The PDK used here is ASAP7 with modified .lib files: the timing, capacitance and power values were changed, while the .lef, .gds and wire RC files are unchanged. All results below are for the modified .lib, and differ from what the original PDK gives.

## src/rtl/lc3_pkg.sv

```systemverilog
// Shared LC-3 writeback definitions: result source codes, condition-code
// constants and the queued result record.
package lc3_pkg;

  localparam int DATA_W = 16;

  typedef enum logic [1:0] {
    WB_ALU  = 2'd0,
    WB_MEM  = 2'd1,
    WB_PC   = 2'd2,
    WB_NONE = 2'd3
  } wb_src_e;

  localparam logic [2:0] NZP_N = 3'b100;
  localparam logic [2:0] NZP_Z = 3'b010;
  localparam logic [2:0] NZP_P = 3'b001;

  typedef struct packed {
    logic [2:0]        dr;
    logic [DATA_W-1:0] data;
    logic              we;
    logic              setcc;
  } wb_entry_t;

  // One-hot condition code for a result value; sign bit takes priority.
  function automatic logic [2:0] nzp_of(input logic [DATA_W-1:0] value);
    if (value[DATA_W-1]) begin
      return NZP_N;
    end else if (value == '0) begin
      return NZP_Z;
    end else begin
      return NZP_P;
    end
  endfunction

endpackage

```

## src/rtl/wb_fifo.sv

```systemverilog
// In-order result queue for the writeback stage. Entries and their valid
// bits are exported so the parent can see every in-flight destination.
import lc3_pkg::*;

module wb_fifo #(
  parameter int DEPTH = 2
) (
  input  logic      clk,
  input  logic      rst,
  input  logic      i_push,
  input  wb_entry_t i_push_data,
  input  logic      i_pop,
  output wb_entry_t o_head,
  output logic      o_empty,
  output logic      o_full,
  output wb_entry_t o_entries [DEPTH],
  output logic [DEPTH-1:0] o_valid
);

  localparam int AW = $clog2(DEPTH);
  localparam logic [AW:0] FULL_CNT = (AW+1)'(DEPTH);

  wb_entry_t        r_mem [DEPTH];
  logic [AW-1:0]    r_wr_ptr;
  logic [AW-1:0]    r_rd_ptr;
  logic [AW:0]      r_count;
  logic [DEPTH-1:0] r_valid;

  logic w_push;
  logic w_pop;

  assign o_empty = (r_count == '0);
  assign o_full  = (r_count == FULL_CNT);
  assign w_push  = i_push && !o_full;
  assign w_pop   = i_pop && !o_empty;

  // Storage is not reset; r_valid alone decides which slots are live.
  always_ff @(posedge clk) begin
    if (w_push) begin
      r_mem[r_wr_ptr] <= i_push_data;
    end
  end

  always_ff @(posedge clk) begin
    if (rst) begin
      r_wr_ptr <= '0;
      r_rd_ptr <= '0;
      r_count  <= '0;
      r_valid  <= '0;
    end else begin
      if (w_push) begin
        r_wr_ptr          <= r_wr_ptr + 1'b1;
        r_valid[r_wr_ptr] <= 1'b1;
      end
      if (w_pop) begin
        r_rd_ptr          <= r_rd_ptr + 1'b1;
        r_valid[r_rd_ptr] <= 1'b0;
      end
      case ({w_push, w_pop})
        2'b10:   r_count <= r_count + 1'b1;
        2'b01:   r_count <= r_count - 1'b1;
        default: r_count <= r_count;
      endcase
    end
  end

  assign o_head    = r_mem[r_rd_ptr];
  assign o_entries = r_mem;
  assign o_valid   = r_valid;

endmodule

```

## src/rtl/lc3_writeback.sv

```systemverilog
// LC-3 writeback stage: queues completed results, retires one per cycle
// into the register file, tracks NZP and exports a pending-write bitmap.
import lc3_pkg::*;

module lc3_writeback #(
  parameter int DEPTH = 2,
  parameter int WIDTH = 16
) (
  input  logic             clk,
  input  logic             rst,
  input  logic             wb_valid,
  output logic             wb_ready,
  input  logic [1:0]       wb_src,
  input  logic [2:0]       wb_dr,
  input  logic [WIDTH-1:0] wb_alu,
  input  logic [WIDTH-1:0] wb_mem,
  input  logic [WIDTH-1:0] wb_pc,
  input  logic             wb_setcc,
  input  logic             wr_stall,
  output logic             reg_write_en,
  output logic [2:0]       DR,
  output logic [WIDTH-1:0] write_data,
  output logic [2:0]       nzp,
  output logic [7:0]       pending
);

  logic [WIDTH-1:0] w_src_data;
  wb_entry_t        w_in;
  wb_entry_t        w_head;
  wb_entry_t        w_entries [DEPTH];
  logic [DEPTH-1:0] w_valid;
  logic             w_empty;
  logic             w_full;
  logic             w_push;
  logic             w_pop;
  logic [2:0]       r_nzp;

  always_comb begin
    w_src_data = '0;
    case (wb_src)
      WB_ALU:  w_src_data = wb_alu;
      WB_MEM:  w_src_data = wb_mem;
      WB_PC:   w_src_data = wb_pc;
      default: w_src_data = '0;
    endcase
  end

  // NONE results still occupy a slot so retirement order matches issue order.
  always_comb begin
    w_in.dr    = wb_dr;
    w_in.data  = w_src_data;
    w_in.we    = (wb_src != WB_NONE);
    w_in.setcc = wb_setcc && (wb_src != WB_NONE);
  end

  // Ready depends only on the registered fill level, never on wr_stall.
  assign wb_ready = !w_full;
  assign w_push   = wb_valid && wb_ready;
  assign w_pop    = !w_empty && !wr_stall;

  wb_fifo #(
    .DEPTH (DEPTH)
  ) u_fifo (
    .clk         (clk),
    .rst         (rst),
    .i_push      (w_push),
    .i_push_data (w_in),
    .i_pop       (w_pop),
    .o_head      (w_head),
    .o_empty     (w_empty),
    .o_full      (w_full),
    .o_entries   (w_entries),
    .o_valid     (w_valid)
  );

  assign reg_write_en = w_pop && w_head.we;
  assign DR           = reg_write_en ? w_head.dr : 3'd0;
  assign write_data   = reg_write_en ? w_head.data : '0;

  always_ff @(posedge clk) begin
    if (rst) begin
      r_nzp <= NZP_Z;
    end else if (w_pop && w_head.setcc) begin
      r_nzp <= nzp_of(w_head.data);
    end
  end

  assign nzp = r_nzp;

  always_comb begin
    pending = '0;
    for (int i = 0; i < DEPTH; i++) begin
      if (w_valid[i] && w_entries[i].we) begin
        pending[w_entries[i].dr] = 1'b1;
      end
    end
  end

endmodule

```

## config.mk

```make
export PLATFORM = asap7
export DESIGN_NAME = lc3_writeback
export DESIGN_NICKNAME = d
export VERILOG_FILES = /design/src/rtl/lc3_pkg.sv /design/src/rtl/wb_fifo.sv /design/src/rtl/lc3_writeback.sv
export SDC_FILE = /design/constraint.sdc
export NUM_CORES = 1
export LEC_CHECK = 0
export ABC_AREA = 1
export BUFFER_PORTS_ARGS = -buffer_cell BUFx2_ASAP7_75t_R
export CORE_MARGIN = 1
export CORE_UTILIZATION = 59
export CORNER = TC
export DETAILED_ROUTE_END_ITERATION = 7
export GPL_TIMING_DRIVEN = 1
export PLACE_DENSITY = 0.88
export REMOVE_ABC_BUFFERS = 1
export SLEW_MARGIN = 0
export SYNTH_ARGS = -nofsm -noshare
export SYNTH_HDL_FRONTEND = slang
export SYNTH_SLANG_ARGS = --single-unit
export TC_NLDM_LIB_FILES = /design/modified/asap7sc7p5t_AO_RVT_TT_nldm_211120.lib /design/modified/asap7sc7p5t_INVBUF_RVT_TT_nldm_220122.lib /design/modified/asap7sc7p5t_OA_RVT_TT_nldm_211120.lib /design/modified/asap7sc7p5t_SIMPLE_RVT_TT_nldm_211120.lib /design/modified/asap7sc7p5t_SEQ_RVT_TT_nldm_220123.lib
```

## constraint.sdc

```tcl
# times in ps, capacitances in fF
create_clock -name clk -period 730 [get_ports clk]
set_clock_uncertainty 10 [all_clocks]
set_input_delay 146 -clock clk [delete_from_list [all_inputs] [get_ports clk]]
set_output_delay 146 -clock clk [all_outputs]
set_load 0.5 [all_outputs]
```

## asap7_excerpts/config.mk

```make
# Excerpt of asap7/config.mk
# The design's config.mk overrides what is set with ?=.
export DONT_USE_CELLS          = *x1p*_ASAP7* *xp*_ASAP7*
export DONT_USE_CELLS          += SDF* ICG*
export IO_PLACER_H             ?= M4
export IO_PLACER_V             ?= M5
export PLACE_DENSITY ?= 0.60
export MIN_ROUTING_LAYER       ?= M2
export MIN_CLK_ROUTING_LAYER   ?= M4
export MAX_ROUTING_LAYER       ?= M7
```

## asap7_excerpts/tech.lef

```lef
# Excerpt of asap7/lef/asap7_tech_1x_201209.lef
LAYER M2
  TYPE ROUTING ;
  DIRECTION HORIZONTAL ;
  WIDTH 0.018 ;
  PITCH 0.045 0.036 ;
END M2
LAYER M3
  TYPE ROUTING ;
  DIRECTION VERTICAL ;
  PITCH 0.036 ;
  WIDTH 0.018 ;
END M3
LAYER M4
  TYPE ROUTING ;
  DIRECTION HORIZONTAL ;
  PITCH 0.048 ;
  WIDTH 0.024 ;
END M4
LAYER M5
  TYPE ROUTING ;
  DIRECTION VERTICAL ;
  PITCH 0.048 ;
  WIDTH 0.024 ;
END M5
LAYER M6
  TYPE ROUTING ;
  DIRECTION HORIZONTAL ;
  PITCH 0.064 ;
  WIDTH 0.032 ;
END M6
LAYER M7
  TYPE ROUTING ;
  DIRECTION VERTICAL ;
  PITCH 0.064 ;
  WIDTH 0.032 ;
  TYPE ROUTING ;
  DIRECTION VERTICAL ;
END M7
# Excerpt of asap7/lef/asap7sc7p5t_28_R_1x_220121a.lef
SITE asap7sc7p5t
  CLASS CORE ;
  SIZE 0.054 BY 0.270 ;
END asap7sc7p5t
```

## asap7_excerpts/setRC.tcl

```tcl
# Excerpt of asap7/setRC.tcl
# kohm/um and fF/um, for estimates until the routed wires are extracted.
set_layer_rc -layer M2 -resistance 4.62311E-02 -capacitance 1.84542E-01
set_layer_rc -layer M3 -resistance 3.63251E-02 -capacitance 1.53955E-01
set_layer_rc -layer M4 -resistance 2.03083E-02 -capacitance 1.89434E-01
set_layer_rc -layer M5 -resistance 1.93005E-02 -capacitance 1.71593E-01
set_layer_rc -layer M6 -resistance 1.18619E-02 -capacitance 1.76146E-01
set_layer_rc -layer M7 -resistance 1.25311E-02 -capacitance 1.47030E-01
set_wire_rc -signal -resistance 3.23151E-02 -capacitance 1.73323E-01
set_wire_rc -clock -resistance 5.13971E-02 -capacitance 1.44549E-01
```

## asap7_excerpts/modified/cells.lib

```liberty
/* modified .lib (not the original values) */
/* Excerpt of the modified library that the flow read. It holds, for a selection of cell families,
   the type with the most total area after synthesis (run 1). Some cells of the worst setup path
   after layout (run 1) are included. Some of that path's arcs have their delay table, with only the
   index points near the path's slews and loads. Where several tables fit an arc's edges, the
   slowest sets its delay; tables that set no delay on this path are left out. Further tables are
   examples, with their first few index points only. Units and nominal conditions, the same in each
   file, are given once. Everything else is left out. */
/* /design/modified/asap7sc7p5t_AO_RVT_TT_nldm_211120.lib (modified) */
library (asap7sc7p5t_AO_RVT_TT_nldm_211120) {
  delay_model : table_lookup;
  capacitive_load_unit (1,ff);
  leakage_power_unit : "1pW";
  time_unit : "1ps";
  voltage_unit : "1V";
  input_threshold_pct_fall : 50;
  input_threshold_pct_rise : 50;
  nom_voltage : 0.7;
  output_threshold_pct_fall : 50;
  output_threshold_pct_rise : 50;
  slew_lower_threshold_pct_fall : 10;
  slew_lower_threshold_pct_rise : 10;
  slew_upper_threshold_pct_fall : 90;
  slew_upper_threshold_pct_rise : 90;
  lu_table_template (delay_template_7x7_x1) {
    variable_1 : input_net_transition;
    variable_2 : total_output_net_capacitance;
  }
  cell (AO21x1_ASAP7_75t_R) {
    area : 0.08748;
    leakage_power () {
      value : 169.866;
    }
    pin (Y) {
      direction : output;
      function : "(A1 * A2) + (B)";
      max_capacitance : 46.08;
    }
    pin (A1) {
      direction : input;
      capacitance : 0.533784;
    }
    pin (A2) {
      direction : input;
      capacitance : 0.547219;
    }
    pin (B) {
      direction : input;
      capacitance : 0.547908;
    }
  }
  cell (AOI21x1_ASAP7_75t_R) {
    area : 0.11664;
    pin (Y) {
      direction : output;
      function : "(!A1 * !B) + (!A2 * !B)";
      max_capacitance : 23.04;
      timing () {
        related_pin : "A2";
        timing_sense : negative_unate;
        timing_type : combinational;
        cell_rise (delay_template_7x7_x1) {
          index_1 ("20, 40, 80");
          index_2 ("2.88, 5.76");
          values ( \
            "41.5273, 61.8704", \
            "50.6666, 71.5639", \
            "64.5124, 89.1134" \
          );
        }
      }
    }
    pin (A1) {
      direction : input;
      capacitance : 1.06802;
    }
    pin (A2) {
      direction : input;
      capacitance : 0.924757;
    }
    pin (B) {
      direction : input;
      capacitance : 1.089;
    }
  }
}
/* /design/modified/asap7sc7p5t_INVBUF_RVT_TT_nldm_220122.lib (modified) */
library (asap7sc7p5t_INVBUF_RVT_TT_nldm_211120) {
  lu_table_template (delay_template_7x7_x1) {
    variable_1 : input_net_transition;
    variable_2 : total_output_net_capacitance;
  }
  cell (BUFx2_ASAP7_75t_R) {
    area : 0.0729;
    leakage_power () {
      value : 266.031;
    }
    pin (Y) {
      direction : output;
      function : "A";
      max_capacitance : 92.16;
      timing () {
        related_pin : "A";
        timing_sense : positive_unate;
        timing_type : combinational;
        cell_rise (delay_template_7x7_x1) {
          index_1 ("5, 10, 20");
          index_2 ("1.44, 2.88");
          values ( \
            "29.822, 35.6608", \
            "32.9525, 38.6685", \
            "38.6414, 44.3961" \
          );
        }
      }
    }
    pin (A) {
      direction : input;
      capacitance : 0.619764;
    }
  }
  cell (INVx1_ASAP7_75t_R) {
    area : 0.04374;
    leakage_power () {
      value : 84.412;
    }
    pin (Y) {
      direction : output;
      function : "!A";
      max_capacitance : 46.08;
      timing () {
        related_pin : "A";
        timing_sense : negative_unate;
        timing_type : combinational;
        cell_rise (delay_template_7x7_x1) {
          index_1 ("5, 10, 20");
          index_2 ("0.72, 1.44");
          values ( \
            "10.3607, 14.7619", \
            "13.049, 17.4239", \
            "17.3898, 22.9029" \
          );
        }
      }
    }
    pin (A) {
      direction : input;
      capacitance : 0.564134;
    }
  }
}
/* /design/modified/asap7sc7p5t_OA_RVT_TT_nldm_211120.lib (modified) */
library (asap7sc7p5t_OA_RVT_TT_nldm_211120) {
  lu_table_template (delay_template_7x7_x1) {
    variable_1 : input_net_transition;
    variable_2 : total_output_net_capacitance;
  }
  cell (OAI21x1_ASAP7_75t_R) {
    area : 0.11664;
    leakage_power () {
      value : 243.748;
    }
    pin (Y) {
      direction : output;
      function : "(!A1 * !A2) + (!B)";
      max_capacitance : 46.08;
    }
    pin (A1) {
      direction : input;
      capacitance : 1.05678;
    }
    pin (A2) {
      direction : input;
      capacitance : 0.904872;
    }
    pin (B) {
      direction : input;
      capacitance : 1.18816;
    }
  }
  cell (OAI22x1_ASAP7_75t_R) {
    area : 0.1458;
    pin (Y) {
      direction : output;
      function : "(!A1 * !A2) + (!B1 * !B2)";
      max_capacitance : 46.08;
      timing () {
        related_pin : "A1";
        timing_sense : negative_unate;
        timing_type : combinational;
        when : "(!A2 * B1 * !B2)";
        cell_rise (delay_template_7x7_x1) {
          index_1 ("40, 80");
          index_2 ("5.76, 11.52");
          values ( \
            "58.9641, 92.4828", \
            "73.2432, 108.451" \
          );
        }
      }
    }
    pin (A1) {
      direction : input;
      capacitance : 1.01676;
    }
    pin (A2) {
      direction : input;
      capacitance : 1.14779;
    }
    pin (B1) {
      direction : input;
      capacitance : 0.929811;
    }
    pin (B2) {
      direction : input;
      capacitance : 1.0657;
    }
  }
}
/* /design/modified/asap7sc7p5t_SIMPLE_RVT_TT_nldm_211120.lib (modified) */
library (asap7sc7p5t_SIMPLE_RVT_TT_nldm_211120) {
  lu_table_template (delay_template_7x7_x1) {
    variable_1 : input_net_transition;
    variable_2 : total_output_net_capacitance;
  }
  power_lut_template (power_template_7x7_x1) {
    variable_1 : input_transition_time;
    variable_2 : total_output_net_capacitance;
  }
  cell (AND3x1_ASAP7_75t_R) {
    area : 0.08748;
    leakage_power () {
      value : 112.851;
    }
    pin (Y) {
      direction : output;
      function : "(A * B * C)";
      max_capacitance : 46.08;
      timing () {
        related_pin : "A";
        timing_sense : positive_unate;
        timing_type : combinational;
        cell_rise (delay_template_7x7_x1) {
          index_1 ("80, 160");
          index_2 ("0.72, 1.44, 2.88");
          values ( \
            "42.7808, 47.1572, 54.6729", \
            "53.384, 57.9172, 65.5282" \
          );
        }
      }
    }
    pin (A) {
      direction : input;
      capacitance : 0.513087;
    }
    pin (B) {
      direction : input;
      capacitance : 0.481123;
    }
    pin (C) {
      direction : input;
      capacitance : 0.480492;
    }
  }
  cell (NAND2x1_ASAP7_75t_R) {
    area : 0.08748;
    leakage_power () {
      value : 101.271;
    }
    pin (Y) {
      direction : output;
      function : "(!A) + (!B)";
      max_capacitance : 46.08;
      timing () {
        related_pin : "B";
        timing_sense : negative_unate;
        timing_type : combinational;
        cell_fall (delay_template_7x7_x1) {
          index_1 ("40, 80, 160");
          index_2 ("2.88, 5.76");
          values ( \
            "24.5571, 34.72", \
            "31.8216, 45.6342", \
            "40.7731, 59.6865" \
          );
        }
      }
      internal_power () {
        related_pin : "B";
        rise_power (power_template_7x7_x1) {
          index_1 ("5, 10, 20");
          index_2 ("0.72, 1.44");
          values ( \
            "0.174506, 0.181447", \
            "0.16764, 0.173079", \
            "0.160849, 0.164987" \
          );
        }
      }
    }
    pin (A) {
      direction : input;
      capacitance : 0.940674;
    }
    pin (B) {
      direction : input;
      capacitance : 0.940814;
    }
  }
  cell (NOR2x1_ASAP7_75t_R) {
    area : 0.08748;
    leakage_power () {
      value : 82.0628;
    }
    pin (Y) {
      direction : output;
      function : "(!A * !B)";
      max_capacitance : 46.08;
      timing () {
        related_pin : "A";
        timing_sense : negative_unate;
        timing_type : combinational;
        cell_rise (delay_template_7x7_x1) {
          index_1 ("5, 10");
          index_2 ("0.72, 1.44");
          values ( \
            "16.1433, 21.0234", \
            "18.7586, 23.6773" \
          );
        }
      }
    }
    pin (A) {
      direction : input;
      capacitance : 1.15156;
    }
    pin (B) {
      direction : input;
      capacitance : 1.16976;
    }
  }
  cell (OR3x1_ASAP7_75t_R) {
    area : 0.08748;
    leakage_power () {
      value : 121.507;
    }
    pin (Y) {
      direction : output;
      function : "(A) + (B) + (C)";
      max_capacitance : 46.08;
      timing () {
        related_pin : "A";
        timing_sense : positive_unate;
        timing_type : combinational;
        cell_rise (delay_template_7x7_x1) {
          index_1 ("5, 10");
          index_2 ("0.72, 1.44, 2.88");
          values ( \
            "15.1674, 18.6561, 25.286", \
            "17.0777, 20.5598, 27.2002" \
          );
        }
      }
      internal_power () {
        related_pin : "C";
        rise_power (power_template_7x7_x1) {
          index_1 ("5, 10");
          index_2 ("0.72, 1.44");
          values ( \
            "0.0830746, 0.0865504", \
            "0.0800116, 0.0834228" \
          );
        }
      }
    }
    pin (A) {
      direction : input;
      capacitance : 0.520528;
    }
    pin (B) {
      direction : input;
      capacitance : 0.486695;
    }
    pin (C) {
      direction : input;
      capacitance : 0.486946;
    }
  }
  cell (XOR2x2_ASAP7_75t_R) {
    area : 0.16038;
    leakage_power () {
      value : 282.368;
    }
    pin (Y) {
      direction : output;
      function : "(A * !B) + (!A * B)";
      max_capacitance : 92.16;
      timing () {
        related_pin : "A";
        timing_sense : positive_unate;
        timing_type : combinational;
        when : "!B";
        cell_rise (delay_template_7x7_x1) {
          index_1 ("5, 10, 20");
          index_2 ("1.44, 2.88, 5.76");
          values ( \
            "39.8674, 46.6287, 58.2165", \
            "41.9551, 48.7118, 60.2995", \
            "45.8263, 52.5515, 64.0987" \
          );
        }
      }
    }
    pin (A) {
      direction : input;
      capacitance : 0.920837;
    }
    pin (B) {
      direction : input;
      capacitance : 0.972031;
    }
  }
}
/* /design/modified/asap7sc7p5t_SEQ_RVT_TT_nldm_220123.lib (modified) */
library (asap7sc7p5t_SEQ_RVT_TT_nldm_220123) {
  lu_table_template (delay_template_7x7) {
    variable_1 : input_net_transition;
    variable_2 : total_output_net_capacitance;
  }
  power_lut_template (passive_power_template_7x1) {
    variable_1 : input_transition_time;
  }
  cell (DFFHQNx1_ASAP7_75t_R) {
    area : 0.2916;
    leakage_power () {
      value : 351.498;
    }
    pin (QN) {
      direction : output;
      function : "IQN";
      max_capacitance : 46.08;
    }
    pin (CLK) {
      direction : input;
      capacitance : 0.384536;
      internal_power () {
        when : "(!D * !QN)";
        fall_power (passive_power_template_7x1) {
          index_1 ("5, 10, 20");
          values ( \
            "0.487761, 0.484844, 0.47983" \
          );
        }
      }
    }
    pin (D) {
      direction : input;
      capacitance : 0.452646;
    }
    ff (IQN,IQNN) {
      clocked_on : "CLK";
      next_state : "!D";
    }
  }
  cell (DFFHQNx2_ASAP7_75t_R) {
    area : 0.30618;
    pin (QN) {
      direction : output;
      function : "IQN";
      max_capacitance : 92.16;
      timing () {
        related_pin : "CLK";
        timing_sense : non_unate;
        timing_type : rising_edge;
        cell_fall (delay_template_7x7) {
          index_1 ("20, 40, 80, 160");
          index_2 ("5.76, 11.52");
          values ( \
            "139.401, 164.114", \
            "149.594, 174.312", \
            "163.663, 188.39", \
            "182.363, 207.088" \
          );
        }
      }
    }
    pin (CLK) {
      direction : input;
      capacitance : 0.384636;
    }
    pin (D) {
      direction : input;
      capacitance : 0.452813;
    }
    ff (IQN,IQNN) {
      clocked_on : "CLK";
      next_state : "!D";
    }
  }
}
```

Results with the modified .lib:
Word-level counts from Yosys, hierarchy flattened --
Index checks and enable logic that the tools add are counted. Widths: inputs -> output; s select.
Storage, ports and cells: register bits 51, bits of input ports 58, output and inout port bits 32, word-level logic and storage cells 86
Cells by class: $add $sub $neg 4, magnitude comparators 11, eq/ne operators 6, muxes and demuxes 25, bitwise operators 6, reduce and logical (&&, ||, !) cells 21
Operator list (count):
- $mux 21 | 4
- $pmux 16 s3 | 1
- $bwmux 42 | 1
- $demux 21 s1 | 1
- $logic_not 16->1 | 1
- $mux 16 | 1
- $mux 8 | 2
- $logic_and 1x1->1 | 14
- $lt 3x4->1 const B | 2
- $mux 2 | 4
- $or 8x8->8 | 1
- $demux 1 s3 | 2
- $eq 2x2->1 const B | 3
- $ge 3x1->1 const B | 2
- $mux 3 | 2
- $eq 2x1->1 const B | 2
- $ge 2x2->1 const B | 2
- $logic_not 2->1 | 2
- $lt 1x2->1 const B | 2
- $mux 1 | 4
- $not 1->2 | 2
- $pmux 2 s2 | 1
- $logic_not 1->1 | 3
- $add 1x1->1 const B | 2
- 10 further kinds | 12

Depth between registers and ports, before layout --
Gate-level depths: netlist (run 1).
depth after elaboration 9, depth in mapped cells 11

Hierarchy --
A second synthesis (run 1) with hierarchy kept.
Unflattened totals: cells, all modules 503, area, all modules 50.928 µm²
By module, submodules not included:
- wb_fifo | instances 1, cells an instance 275, area an instance 32.995 µm²
- lc3_writeback | instances 1, cells an instance 228, area an instance 17.933 µm²

Worst setup path before layout (run 1) --
No wires, ideal clock.
kind flip-flop to output port, from register u_fifo.r_rd_ptr, to output port write_data[0], arrival time 369.7 ps, required time 574.0 ps, path slack 204.3 ps, cell stages (with the launch flop) 8, path buffers 3, cell sequence DFFHQNx1 -> BUFx6f -> INVx4 -> BUFx4f -> NAND2x1 -> OAI22x1 -> BUFx3 -> AND3x1
On the way: longest elaborated chain between the ends 6
Ends and longest elaborated chain:
- start, declared | line wb_fifo.sv:25 | logic [AW-1:0] r_rd_ptr;
- start signal, assigned | line wb_fifo.sv:56 | r_rd_ptr <= r_rd_ptr + 1'b1;
- $not 1->2 (implied by the code) * | line wb_fifo.sv:67 | assign o_head = r_mem[r_rd_ptr];
- $mux 21 (implied by the code) * (3 in a row) | line wb_fifo.sv:67
- $logic_and 1x1->1 | line lc3_writeback.sv:76 | assign reg_write_en = w_pop && w_head.we;
- $mux 16 * | line lc3_writeback.sv:78 | assign write_data = reg_write_en ? w_head.data : '0;
- end, declared | line lc3_writeback.sv:22 | output logic [WIDTH-1:0] write_data,
Every way passes the cells marked *; elsewhere a longest branch is shown, timed or not. The select of a mux whose other input is x is not followed.

Final worst setup path (run 1) --
from register u_fifo.r_count[0], to output port write_data[8]
On the way: longest elaborated chain between the ends 5
Ends and longest elaborated chain:
- start, declared | line wb_fifo.sv:26 | logic [AW:0] r_count;
- start signal, assigned | line wb_fifo.sv:60 | 2'b10: r_count <= r_count + 1'b1;
- start signal, assigned | line wb_fifo.sv:61 | 2'b01: r_count <= r_count - 1'b1;
- start signal, assigned | line wb_fifo.sv:62 | default: r_count <= r_count;
- $logic_not 2->1 | line wb_fifo.sv:32 | assign o_empty = (r_count == '0);
- $logic_not 1->1 | line lc3_writeback.sv:59 | assign w_pop = !w_empty && !wr_stall;
- $logic_and 1x1->1 | line lc3_writeback.sv:59
- $logic_and 1x1->1 | line lc3_writeback.sv:76
- $mux 16 | line lc3_writeback.sv:78
No other way between the ends.

Cells and area after synthesis (run 1), for the excerpt's cell types --
Instances and area:
- DFFHQNx1 | count 51, area 14.872 µm²
- NAND2x1 | count 61, area 5.336 µm²
- OR3x1 | count 53, area 4.636 µm²
- INVx1 | count 90, area 3.937 µm²
- AND3x1 | count 43, area 3.762 µm²
- NOR2x1 | count 39, area 3.412 µm²
- AO21x1 | count 31, area 2.712 µm²
- BUFx2 | count 20, area 1.458 µm²
- OAI21x1 | count 6, area 0.700 µm²
- AOI21x1 | count 4, area 0.467 µm²
- XOR2x2 | count 1, area 0.160 µm²
- OAI22x1 | count 1, area 0.146 µm²
- other types (15) | count 64, area 6.955 µm²
- all cells | count 464, area 48.551 µm²

Cell delays on the worst setup path of the routed design (run 1) --
Loads are pin plus wire capacitance. Wire resistance can move a delay away from a plain table lookup.
Start of the path: kind flip-flop to output port, clock arrival at the launching flip-flop 103.3 ps
Arc by arc:
- DFFHQNx2 | arc CLK to QN, edge in and out rise to fall, input wire delay 0.0 ps, slew at the input 68.0 ps, fanout 5, output load 6.06 fF, arc delay 160.6 ps, output arrival 263.9 ps
- AOI21x1 | arc A2 to Y, edge in and out fall to rise, input wire delay 0.3 ps, slew at the input 75.8 ps, fanout 5, output load 4.78 fF, arc delay 78.7 ps, output arrival 342.8 ps
- NAND2x1 | arc B to Y, edge in and out rise to fall, input wire delay 0.5 ps, slew at the input 109.5 ps, fanout 3, output load 3.30 fF, arc delay 37.3 ps, output arrival 380.7 ps
- OAI22x1 | arc A1 to Y, edge in and out fall to rise, input wire delay 0.2 ps, slew at the input 47.7 ps, fanout 10, output load 8.22 fF, arc delay 74.4 ps, output arrival 455.3 ps
- AND3x1 | arc A to Y, edge in and out rise to rise, input wire delay 4.4 ps, slew at the input 137.3 ps, fanout 1, output load 0.97 fF, arc delay 51.9 ps, output arrival 511.6 ps
- BUFx2 | arc A to Y, edge in and out rise to rise, input wire delay 0.1 ps, slew at the input 19.8 ps, fanout 1, output load 0.77 fF, arc delay 35.8 ps, output arrival 547.5 ps
End of the path: arrival time 547.6 ps, required time 574.0 ps, path slack 26.4 ps

Results with the modified .lib:
==> impl_metrics.json, run 1 <==
{
  "critPathLaunchType": "flip-flop",
  "slowest_stage": "DFFHQNx2",
  "die_x_microns": 11.1,
  "endpoint_kind": "output port",
  "critPathTopFamily": "flip-flops",
  "first_global_vias": 3697,
  "cp.depth": 5,
  "hold_ws_ps": 57.0,
  "synth_flop_cell": "DFFHQNx1",
  "cts_root_buffer": "BUFx2",
  "cp.required_ps": 574,
  "wl_per_cell_microns": 1.52,
  "rows": 33,
  "yosysMostFrequentCell": "INVx1",
  "setup-tns-final_ps": 0,
  "wirelength_microns": 917,
  "drv_cap": 0,
  "fin_util_pct": 68.7,
  "synthCells": 464,
  "synth_area_per_cell_sq_um": 0.105,
  "reg2reg_slack_ps": 257,
  "drv_slew": 0,
  "first_iter_violations": 88,
  "die-area_sq_um": 123,
  "fin_crit_ps": 704,
  "crit_chain": "AOI21x1, NAND2x1, OAI22x1, AND3x1, BUFx2",
  "max_slew_margin_pct": 56.0,
  "cts_made_buffers": 5,
  "drc": 0,
  "synth.largest_area_cell": "DFFHQNx1",
  "initial_core_util_pct": 60.4,
  "yosysTopAreaCellShare_pct": 30.6,
  "hold_viol_final": 0,
  "vias_per_cell": 6.24,
  "ys_ff_latch": 51,
  "period_share_pct": 96.4,
  "fin_nets": 594,
  "clock_latency_ps": 103,
  "status": "complete, no violations",
  "critPathLaunch": "u_fifo.r_count[0]$_SDFFE_PP0P_",
  "yosysSeqAreaShare_pct": 30.6,
  "vias": 3755,
  "grt_usage_pct": 9.32,
  "fmax_ghz": 1.42,
  "power_density_nw_per_um2": 6350,
  "r2r_start": "u_fifo.r_rd_ptr$_SDFFE_PP0P_",
  "antennaDiodeCount": 0,
  "critical_path_class": "reg -> out",
  "hp-class": "in -> reg",
  "place_congestion": 0.566,
  "cts_sinks": 51,
  "endpoint": "write_data[8]",
  "grt_overflow": 0,
  "grt_max_degree": 35,
  "clkTransAtPathRegs_ps": 68,
  "ios": 90,
  "cts_tree": "built",
  "synth_cell_types": 27,
  "cp_max_fo": 10,
  "critPathArrivalTime_ps": 548,
  "p_leak_nw": 68.5,
  "drtAntennaViolNets": 0,
  "syn_to_final_growth_pct": 13.6,
  "reg2reg_depth": 7,
  "port-buffer-count": 89,
  "core_sq_um": 80.4,
  "h-tree-depth": 2,
  "drive_gt1_share_pct": 27.6,
  "ys_warn_count": 1,
  "setup_viol": 0,
  "path_buf_inv": 1,
  "max_slew.worst_pin.slew_ps": 141,
  "ir_worst_vdd_uv": 1880,
  "die-height_microns": 11.1,
  "clockBufferDepth": 2,
  "cp_slowest_stage_delay_ps": 161,
  "dpl.hpwl_microns": 698,
  "r2r-end": "nzp[2]$_SDFFE_PP0P_",
  "grt_pass1_wl_microns": 1530,
  "cts_hold_buf": 0,
  "ys_top_cells_by_count": "INVx1, NAND2x1, OR3x1",
  "netlist_area_sq_um": 48.6,
  "async_flop_share_pct": 0,
  "rsz0062_at_grt": "false",
  "first_pass_iters": 3,
  "synthTopCellsByArea": "DFFHQNx1, NAND2x1, OR3x1, INVx1, AND3x1"
}
[where the power goes]
part           switching, mW  internal [mW]
combinational         0.0896         0.0743
clock                 0.0217        0.00648
sequential            0.0340          0.124
[logic make-up after synthesis]
kind of cell | synth area share, %
AOI/OAI and AO/OA | 13.2
xor gates and xnor gates | 0.330
buffers and inverters | 14.9
DFF | 30.6
and+or+nand+nor | 41.0
[per-stage QoR]
step	cell area [sq um]	setup WS, ps	power [mW]	instances
after detailed placement	54.4	96.7	0.323	593
after CTS	55.1	1.94	0.350	601
after global placement	54.4	106	0.320	593
final	55.2	26.4	0.350	602
after global routing	55.2	2.06	0.365	602
after floorplan	45.7	14.6	0.293	434
[worst register-to-register path, delay by kind of cell, from the launching register on]
family                 cells  stage delay (ps)
AOI/OAI and AO/OA          1               18
buffers and inverters      2              120
DFF                        1              165
and+or+nand+nor            4              150
[cells in the final DEF, fill, tap and decap left out]
cell      instances
NAND2x2           3
NAND3x1           1
NAND2x1          61
XOR2x2            1
DFFHQNx2          2
AND2x2           22
INVx3             2
OA211x2           1
BUFx2            94
AO21x2           13
AND2x4            1
AO21x1           31
OAI21x1           6
AND3x1           43
OAI22x1           2
OR3x1            53
INVx8             1
INVx1            91
AOI21x1           4
AO32x1            8
NOR2x1           39
OR2x2             1
BUFx3             5
INVx4             2
DFFHQNx1         49
[flip-flops by register name (all words and copies together) (netlist names)]
register,cells
u_fifo.o_valid,2
u_fifo.r_wr_ptr,1
u_fifo.r_rd_ptr,1
u_fifo.r_count,2
u_fifo.o_entries,42
nzp,3
[routing by layer]
layer | vias up | global-route usage [%] | routed length (microns) | share of wire, %
M1 | 1592 | - | - | -
M6 | 0 | 0 | 0 | 0
M4 | 45 | 3.32 | 107 | 12
M3 | 218 | 20.2 | 454 | 50
M5 | 0 | 3.07 | 42 | 4.6
M7 | - | 0 | 0 | 0
M2 | 1900 | 18.5 | 313 | 34
[worst min-delay path by stage]
stage,from,end,depth (start not counted)
2_1_floorplan,u_fifo.o_entries[0]$_DFFE_PP_,u_fifo.o_entries[0]$_DFFE_PP_,1
6_report,rst,nzp[2]$_SDFFE_PP0P_,3
5_1_grt,rst,nzp[2]$_SDFFE_PP0P_,3
3_5_place_dp,u_fifo.o_entries[0]$_DFFE_PP_,u_fifo.o_entries[0]$_DFFE_PP_,1
4_1_cts,rst,nzp[2]$_SDFFE_PP0P_,3
3_3_place_gp,u_fifo.o_entries[0]$_DFFE_PP_,u_fifo.o_entries[0]$_DFFE_PP_,1
[area by class of cell]
| cell class | instances | area (sq um) |
|---|---|---|
| clock buffers | 5 | 0.365 |
| inverters | 94 | 4.33 |
| fillers | 468 | 25.2 |
| multi-input cells | 290 | 26.6 |
| well taps | 66 | 1.92 |
| flip-flops and latches | 51 | 14.9 |
| repair buffers | 94 | 6.93 |
| clock inverters | 2 | 0.117 |
[what timing repair did]
action / CTS / global route
setup buffers: 0 / 1
resized for setup: 0 / 1
setup endpoints to repair: 20 / 20
cloned: 1 / 0
pin swaps: 1 / 3
(Power assumes the default switching activity.)
==> inputs of run 2 (changes only) <==
Settings changed: CORE_UTILIZATION 59 to 60, CTS_CLUSTER_SIZE from default to 30, PLACE_DENSITY 0.88 to 0.89, SYNTH_HIERARCHICAL from default to 1, SYNTH_MINIMUM_KEEP_SIZE from default to 0.
Results with the modified .lib:
==> run 2 against run 1 <==
Compared with the run above:
- non-clock buffer count decreased by 2
- largest power group unchanged
- maximum frequency is 1.2% higher
- hold slack worse by 11 ps
- combinational power up 38%
- register-to-register slack got worse by 100 ps
- area after synthesis up 4.9%
- utilization up 2.0 points
- worst setup slack gained 8.1 ps
==> impl_metrics.json, run 2 <==
{
  "layout_common_cells": "INVx1, BUFx2, OR3x1, DFFHQNx1, AND3x1",
  "synthTopCellsByArea": "DFFHQNx1, INVx1, OR3x1, OA21x2, AND3x1",
  "setup_viol": 0,
  "fillerInstances": 481,
  "clock_latency_ps": 108,
  "drtAntennaViolNets": 0,
  "rsz0062_at_grt": "false",
  "setup-tns-final_ps": 0,
  "cts_resized": 0,
  "ios": 90,
  "fin_crit_ps": 695,
  "ir_worst_vdd_uv": 2430,
  "port-buffer-count": 89,
  "yosysTopAreaCellShare_pct": 29.2,
  "die-height_microns": 11.2,
  "grt_usage_pct": 9.43,
  "hp-class": "in -> reg",
  "vias": 3952,
  "endpoint_kind": "output port",
  "power_uw": 431,
  "drv_cap": 0,
  "h-tree-depth": 2,
  "cts_sinks": 51,
  "cts_made_buffers": 5,
  "initial_core_util_pct": 62.3,
  "cp.required_ps": 574,
  "first_pass_iters": 4,
  "cts_tree": "built",
  "cts_hold_buf": 0,
  "first_global_vias": 3789,
  "cts_root_buffer": "BUFx2",
  "synth_cell_types": 27,
  "place_area_sq_um": 56.9,
  "seq_area_sq_um": 14.9,
  "antennaDiodeCount": 0,
  "cp_max_fo": 20,
  "max_slew.worst_pin.slew_ps": 234,
  "synth.largest_area_cell": "DFFHQNx1",
  "yosysMostFrequentCell": "INVx1",
  "drv_slew": 0,
  "fin_nets": 633,
  "place_congestion": 0.545,
  "status": "complete, no violations",
  "max_slew_margin_pct": 26.7,
  "ys_warn_count": 33,
  "grt_pass1_wl_microns": 1590,
  "fin_area_sq_um": 57.8,
  "drive_gt1_share_pct": 31.6,
  "drc": 0,
  "mostFrequentLayoutCell": "INVx1",
  "cp_slowest_stage_delay_ps": 150,
  "p_leak_nw": 73.1,
  "critPathLaunchType": "flip-flop",
  "die_x_microns": 11.2,
  "synthCells": 503,
  "fin_ws_ps": 34.5,
  "multi_input_area_sq_um": 27.1,
  "critical_path_class": "reg -> out",
  "dpl.hpwl_microns": 751,
  "dpl.cell_count": 634,
  "grt_overflow": 0,
  "postCtsSetupRepairBufs": 0,
  "wl_per_cell_microns": 1.47,
  "yosysSeqAreaShare_pct": 29.2,
  "clockBufferDepth": 2,
  "clkTransAtPathRegs_ps": 77,
  "crit_chain": "BUFx3, NOR2x1, AO21x1, AND3x1, BUFx2",
  "place_ws_ps": 176,
  "largest_reg_flops": 42,
  "fmax_ghz": 1.44,
  "wirelength_microns": 946,
  "critPathArrivalTime_ps": 539,
  "power_density_nw_per_um2": 7450,
  "rows": 33,
  "netlist_area_sq_um": 50.9,
  "synth_area_per_cell_sq_um": 0.101,
  "async_flop_share_pct": 0,
  "syn_to_final_growth_pct": 13.5,
  "core_sq_um": 81.8,
  "fin_cells": 642,
  "slowest_stage": "DFFHQNx3",
  "die-area_sq_um": 126,
  "ys_top_cells_by_count": "INVx1, OR3x1, DFFHQNx1",
  "grt_max_degree": 44,
  "vias_per_cell": 6.16,
  "first_iter_violations": 52,
  "hold_viol_final": 0,
  "synth_flop_cell": "DFFHQNx1",
  "period_share_pct": 95.3,
  "ys_ff_latch": 51
}
-- run 2: critical path, delay by kind of cell, from the launching register on --
kind	cells	cell delay, ps
AO/OA/AOI/OAI	1	73
buffers and inverters	2	124
flip-flops	1	150
AND/OR/NAND/NOR	2	81
-- run 2: final timing paths --
path,depth (start not counted),slack [ps],start,to
setup / recovery,5,35,u_fifo/r_rd_ptr$_SDFFE_PP0P_,write_data[15]
hold / removal,2,46,wb_dr[0],u_fifo/o_entries[39]$_DFFE_PP_
setup reg to reg,9,153,u_fifo/r_count[1]$_SDFFE_PP0P_,u_fifo/o_entries[24]$_DFFE_PP_
hold reg to reg,2,89,u_fifo/o_valid[1]$_SDFF_PP0_,u_fifo/o_valid[1]$_SDFF_PP0_
-- run 2: layer usage --
metal  vias up  wire (microns)  global-route usage [%]
M4          31             111                    3.74
M5           0              23                    1.71
M6           0               0                       0
M2        2000             334                    19.9
M3         231             477                    20.2
M1        1690               -                       -
M7           -               0                       0
-- run 2: stage by stage --
step | hold WS, ps | util, %
floorplan | 87.1 | -
global placement | 91.8 | 69.6
detailed placement | 91.7 | 69.6
CTS | 47.5 | 70.7
global route | 41.0 | 70.7
finish | 46.4 | 70.7
-- run 2: final cells by class --
cell class / instances / share of cell area [%]
repair buffers: 92 / 11.7
inverters: 138 / 10.8
multi-input cells: 287 / 46.9
clock buffers: 6 / 1.19
well taps: 66 / 3.33
flip-flops and latches: 51 / 25.8
clock inverters: 2 / 0.277
-- run 2: logic make-up after synthesis --
family | Yosys count | synth area share (%)
buf+inv | 165 | 17.5
simple gates | 211 | 37.9
compound gates | 74 | 14.7
flops | 51 | 29.2
xor+xnor | 2 | 0.630
-- run 2: power by group --
part / switching, mW / leakage, nW / internal (mW)
combinational: 0.123 / 53.2 / 0.103
sequential: 0.0315 / 17.9 / 0.134
clock: 0.0249 / 1.96 / 0.0146
total: 0.179 / 73.1 / 0.251
==> inputs of run 3 (changes only) <==
Settings changed: PLACE_DENSITY 0.89 to default, PLACE_DENSITY_LB_ADDON from default to 0.12.
Results with the modified .lib:
==> run 3 against run 2 <==
Compared with the run above:
- critical endpoint is now write_data[14]
- cell count stayed put
- clock power is 24% lower
- maximum frequency up 1.8%
- register-to-register slack gained 4 ps
==> impl_metrics.json, run 3 (synthesized netlist as in run 2, its figures left out) <==
{
  "status": "complete, no violations",
  "grt_pass1_wl_microns": 1560,
  "vias": 3850,
  "drive_gt1_share_pct": 31.3,
  "grt_overflow": 0,
  "clockBufferDepth": 2,
  "fillerInstances": 528,
  "power_frac_comb_pct": 53.8,
  "drv_cap": 0,
  "setup-tns-final_ps": 0,
  "wl_per_cell_microns": 1.43,
  "cts_sinks": 51,
  "clkPwrFrac_pct": 7.1,
  "cts_made_buffers": 5,
  "first_pass_iters": 3,
  "ir_worst_vdd_uv": 2350,
  "clkTransAtPathRegs_ps": 66,
  "h-tree-depth": 2,
  "cts_hold_buf": 0,
  "syn_to_final_growth_pct": 12.9,
  "place_area_sq_um": 56.9,
  "antennaDiodeCount": 0,
  "rsz0062_at_grt": "false",
  "core_sq_um": 81.8,
  "wirelength_microns": 918,
  "critPathLaunchType": "flip-flop",
  "fmax_ghz": 1.46,
  "largest_reg_flops": 42,
  "p_seq_share_pct": 39.1,
  "switching_power_uw": 175,
  "cts_tree": "built",
  "first_global_vias": 3698,
  "drv_slew": 0,
  "p_leak_nw": 72.1,
  "clock_latency_ps": 101,
  "rows": 33,
  "drc": 0,
  "fin_crit_ps": 683,
  "port-buffer-count": 89,
  "cts_root_buffer": "BUFx2",
  "internal_power_uw": 245,
  "fin_area_sq_um": 57.5,
  "initial_core_util_pct": 62.3,
  "place_congestion": 0.541,
  "max_slew_margin_pct": 27.7,
  "cts_resized": 0,
  "cp_max_fo": 22,
  "die-area_sq_um": 126,
  "period_share_pct": 93.6,
  "die-height_microns": 11.2,
  "dpl.hpwl_microns": 702,
  "place_ws_ps": 183,
  "hold_viol_final": 0,
  "drtAntennaViolNets": 0,
  "endpoint_kind": "output port",
  "max_slew.worst_pin.slew_ps": 231,
  "power_density_nw_per_um2": 7300,
  "hp-class": "in -> reg",
  "die_x_microns": 11.2,
  "layout_common_cells": "INVx1, BUFx2, OR3x1, DFFHQNx1, AND3x1",
  "mostFrequentLayoutCell": "INVx1",
  "first_iter_violations": 83,
  "fin_util_pct": 70.3,
  "setup_viol": 0,
  "fin_ws_ps": 47.0,
  "critical_path_class": "reg -> out",
  "netSwitchingFraction_pct": 41.7,
  "cp.required_ps": 574,
  "grt_usage_pct": 9.25,
  "vias_per_cell": 6.00,
  "critPathArrivalTime_ps": 527,
  "grt_max_degree": 44,
  "ios": 90,
  "postCtsSetupRepairBufs": 0,
  "fin_nets": 633
}
-- run 3: power groups by stage --
stage                     sequential, mW  combinational (mW)  clock [mW]
after global placement             0.167               0.222           0
after global routing               0.167               0.240      0.0326
after floorplan                    0.171               0.182           0
after CTS                          0.164               0.227      0.0302
after detailed placement           0.168               0.226           0
final                              0.164               0.226      0.0300
-- run 3: final cells by class --
cell class	instances	area, sq um	area share [%]
Timing Repair Buffer	92	6.75	11.7
Multi-Input combinational cell	287	27.1	47.1
Clock buffer	6	0.481	0.837
Sequential cell	51	14.9	25.9
Tap cell	66	1.92	3.35
Inverter	138	6.25	10.9
Clock inverter	2	0.0875	0.152
-- run 3: final timing paths --
path,startpoint,end,slack [ps],cells past startpoint
worst max-delay path,u_fifo/r_rd_ptr$_SDFFE_PP0P_,write_data[14],47,5
worst min-delay path,wb_dr[1],u_fifo/o_entries[40]$_DFFE_PP_,53,2
worst max register to register,u_fifo/r_count[1]$_SDFFE_PP0P_,u_fifo/o_entries[27]$_DFFE_PP_,157,9
worst min register to register,u_fifo/o_valid[0]$_SDFF_PP0_,u_fifo/o_valid[0]$_SDFF_PP0_,90,2
-- run 3: per-stage QoR --
| stage | cells | hold slack [ps] | power (mW) |
|---|---|---|---|
| 6_report | 642 | 53.2 | 0.420 |
| 5_1_grt | 642 | 45.5 | 0.440 |
| 4_1_cts | 642 | 51.3 | 0.421 |
| 3_5_place_dp | 634 | 93.1 | 0.394 |
| 3_3_place_gp | 634 | 90.9 | 0.389 |
| 2_1_floorplan | 476 | 87.1 | 0.353 |
-- run 3: critical path, cell delays in order (launching register included) --
cell	delay, ps
DFFHQNx3	146
BUFx3	91
NOR2x1	50
AO21x1	67
AND3x1	28
BUFx2	34
-- run 3: routing by layer --
layer	part of all wire (%)	wire (microns)	vias to the layer above	global-route usage (%)
M1	-	-	1690	-
M2	37	343	1903	19.9
M3	47	435	226	19.0
M4	12	112	31	3.94
M5	2.9	27	0	2.21
M6	0	0	0	0
M7	0	0	-	0
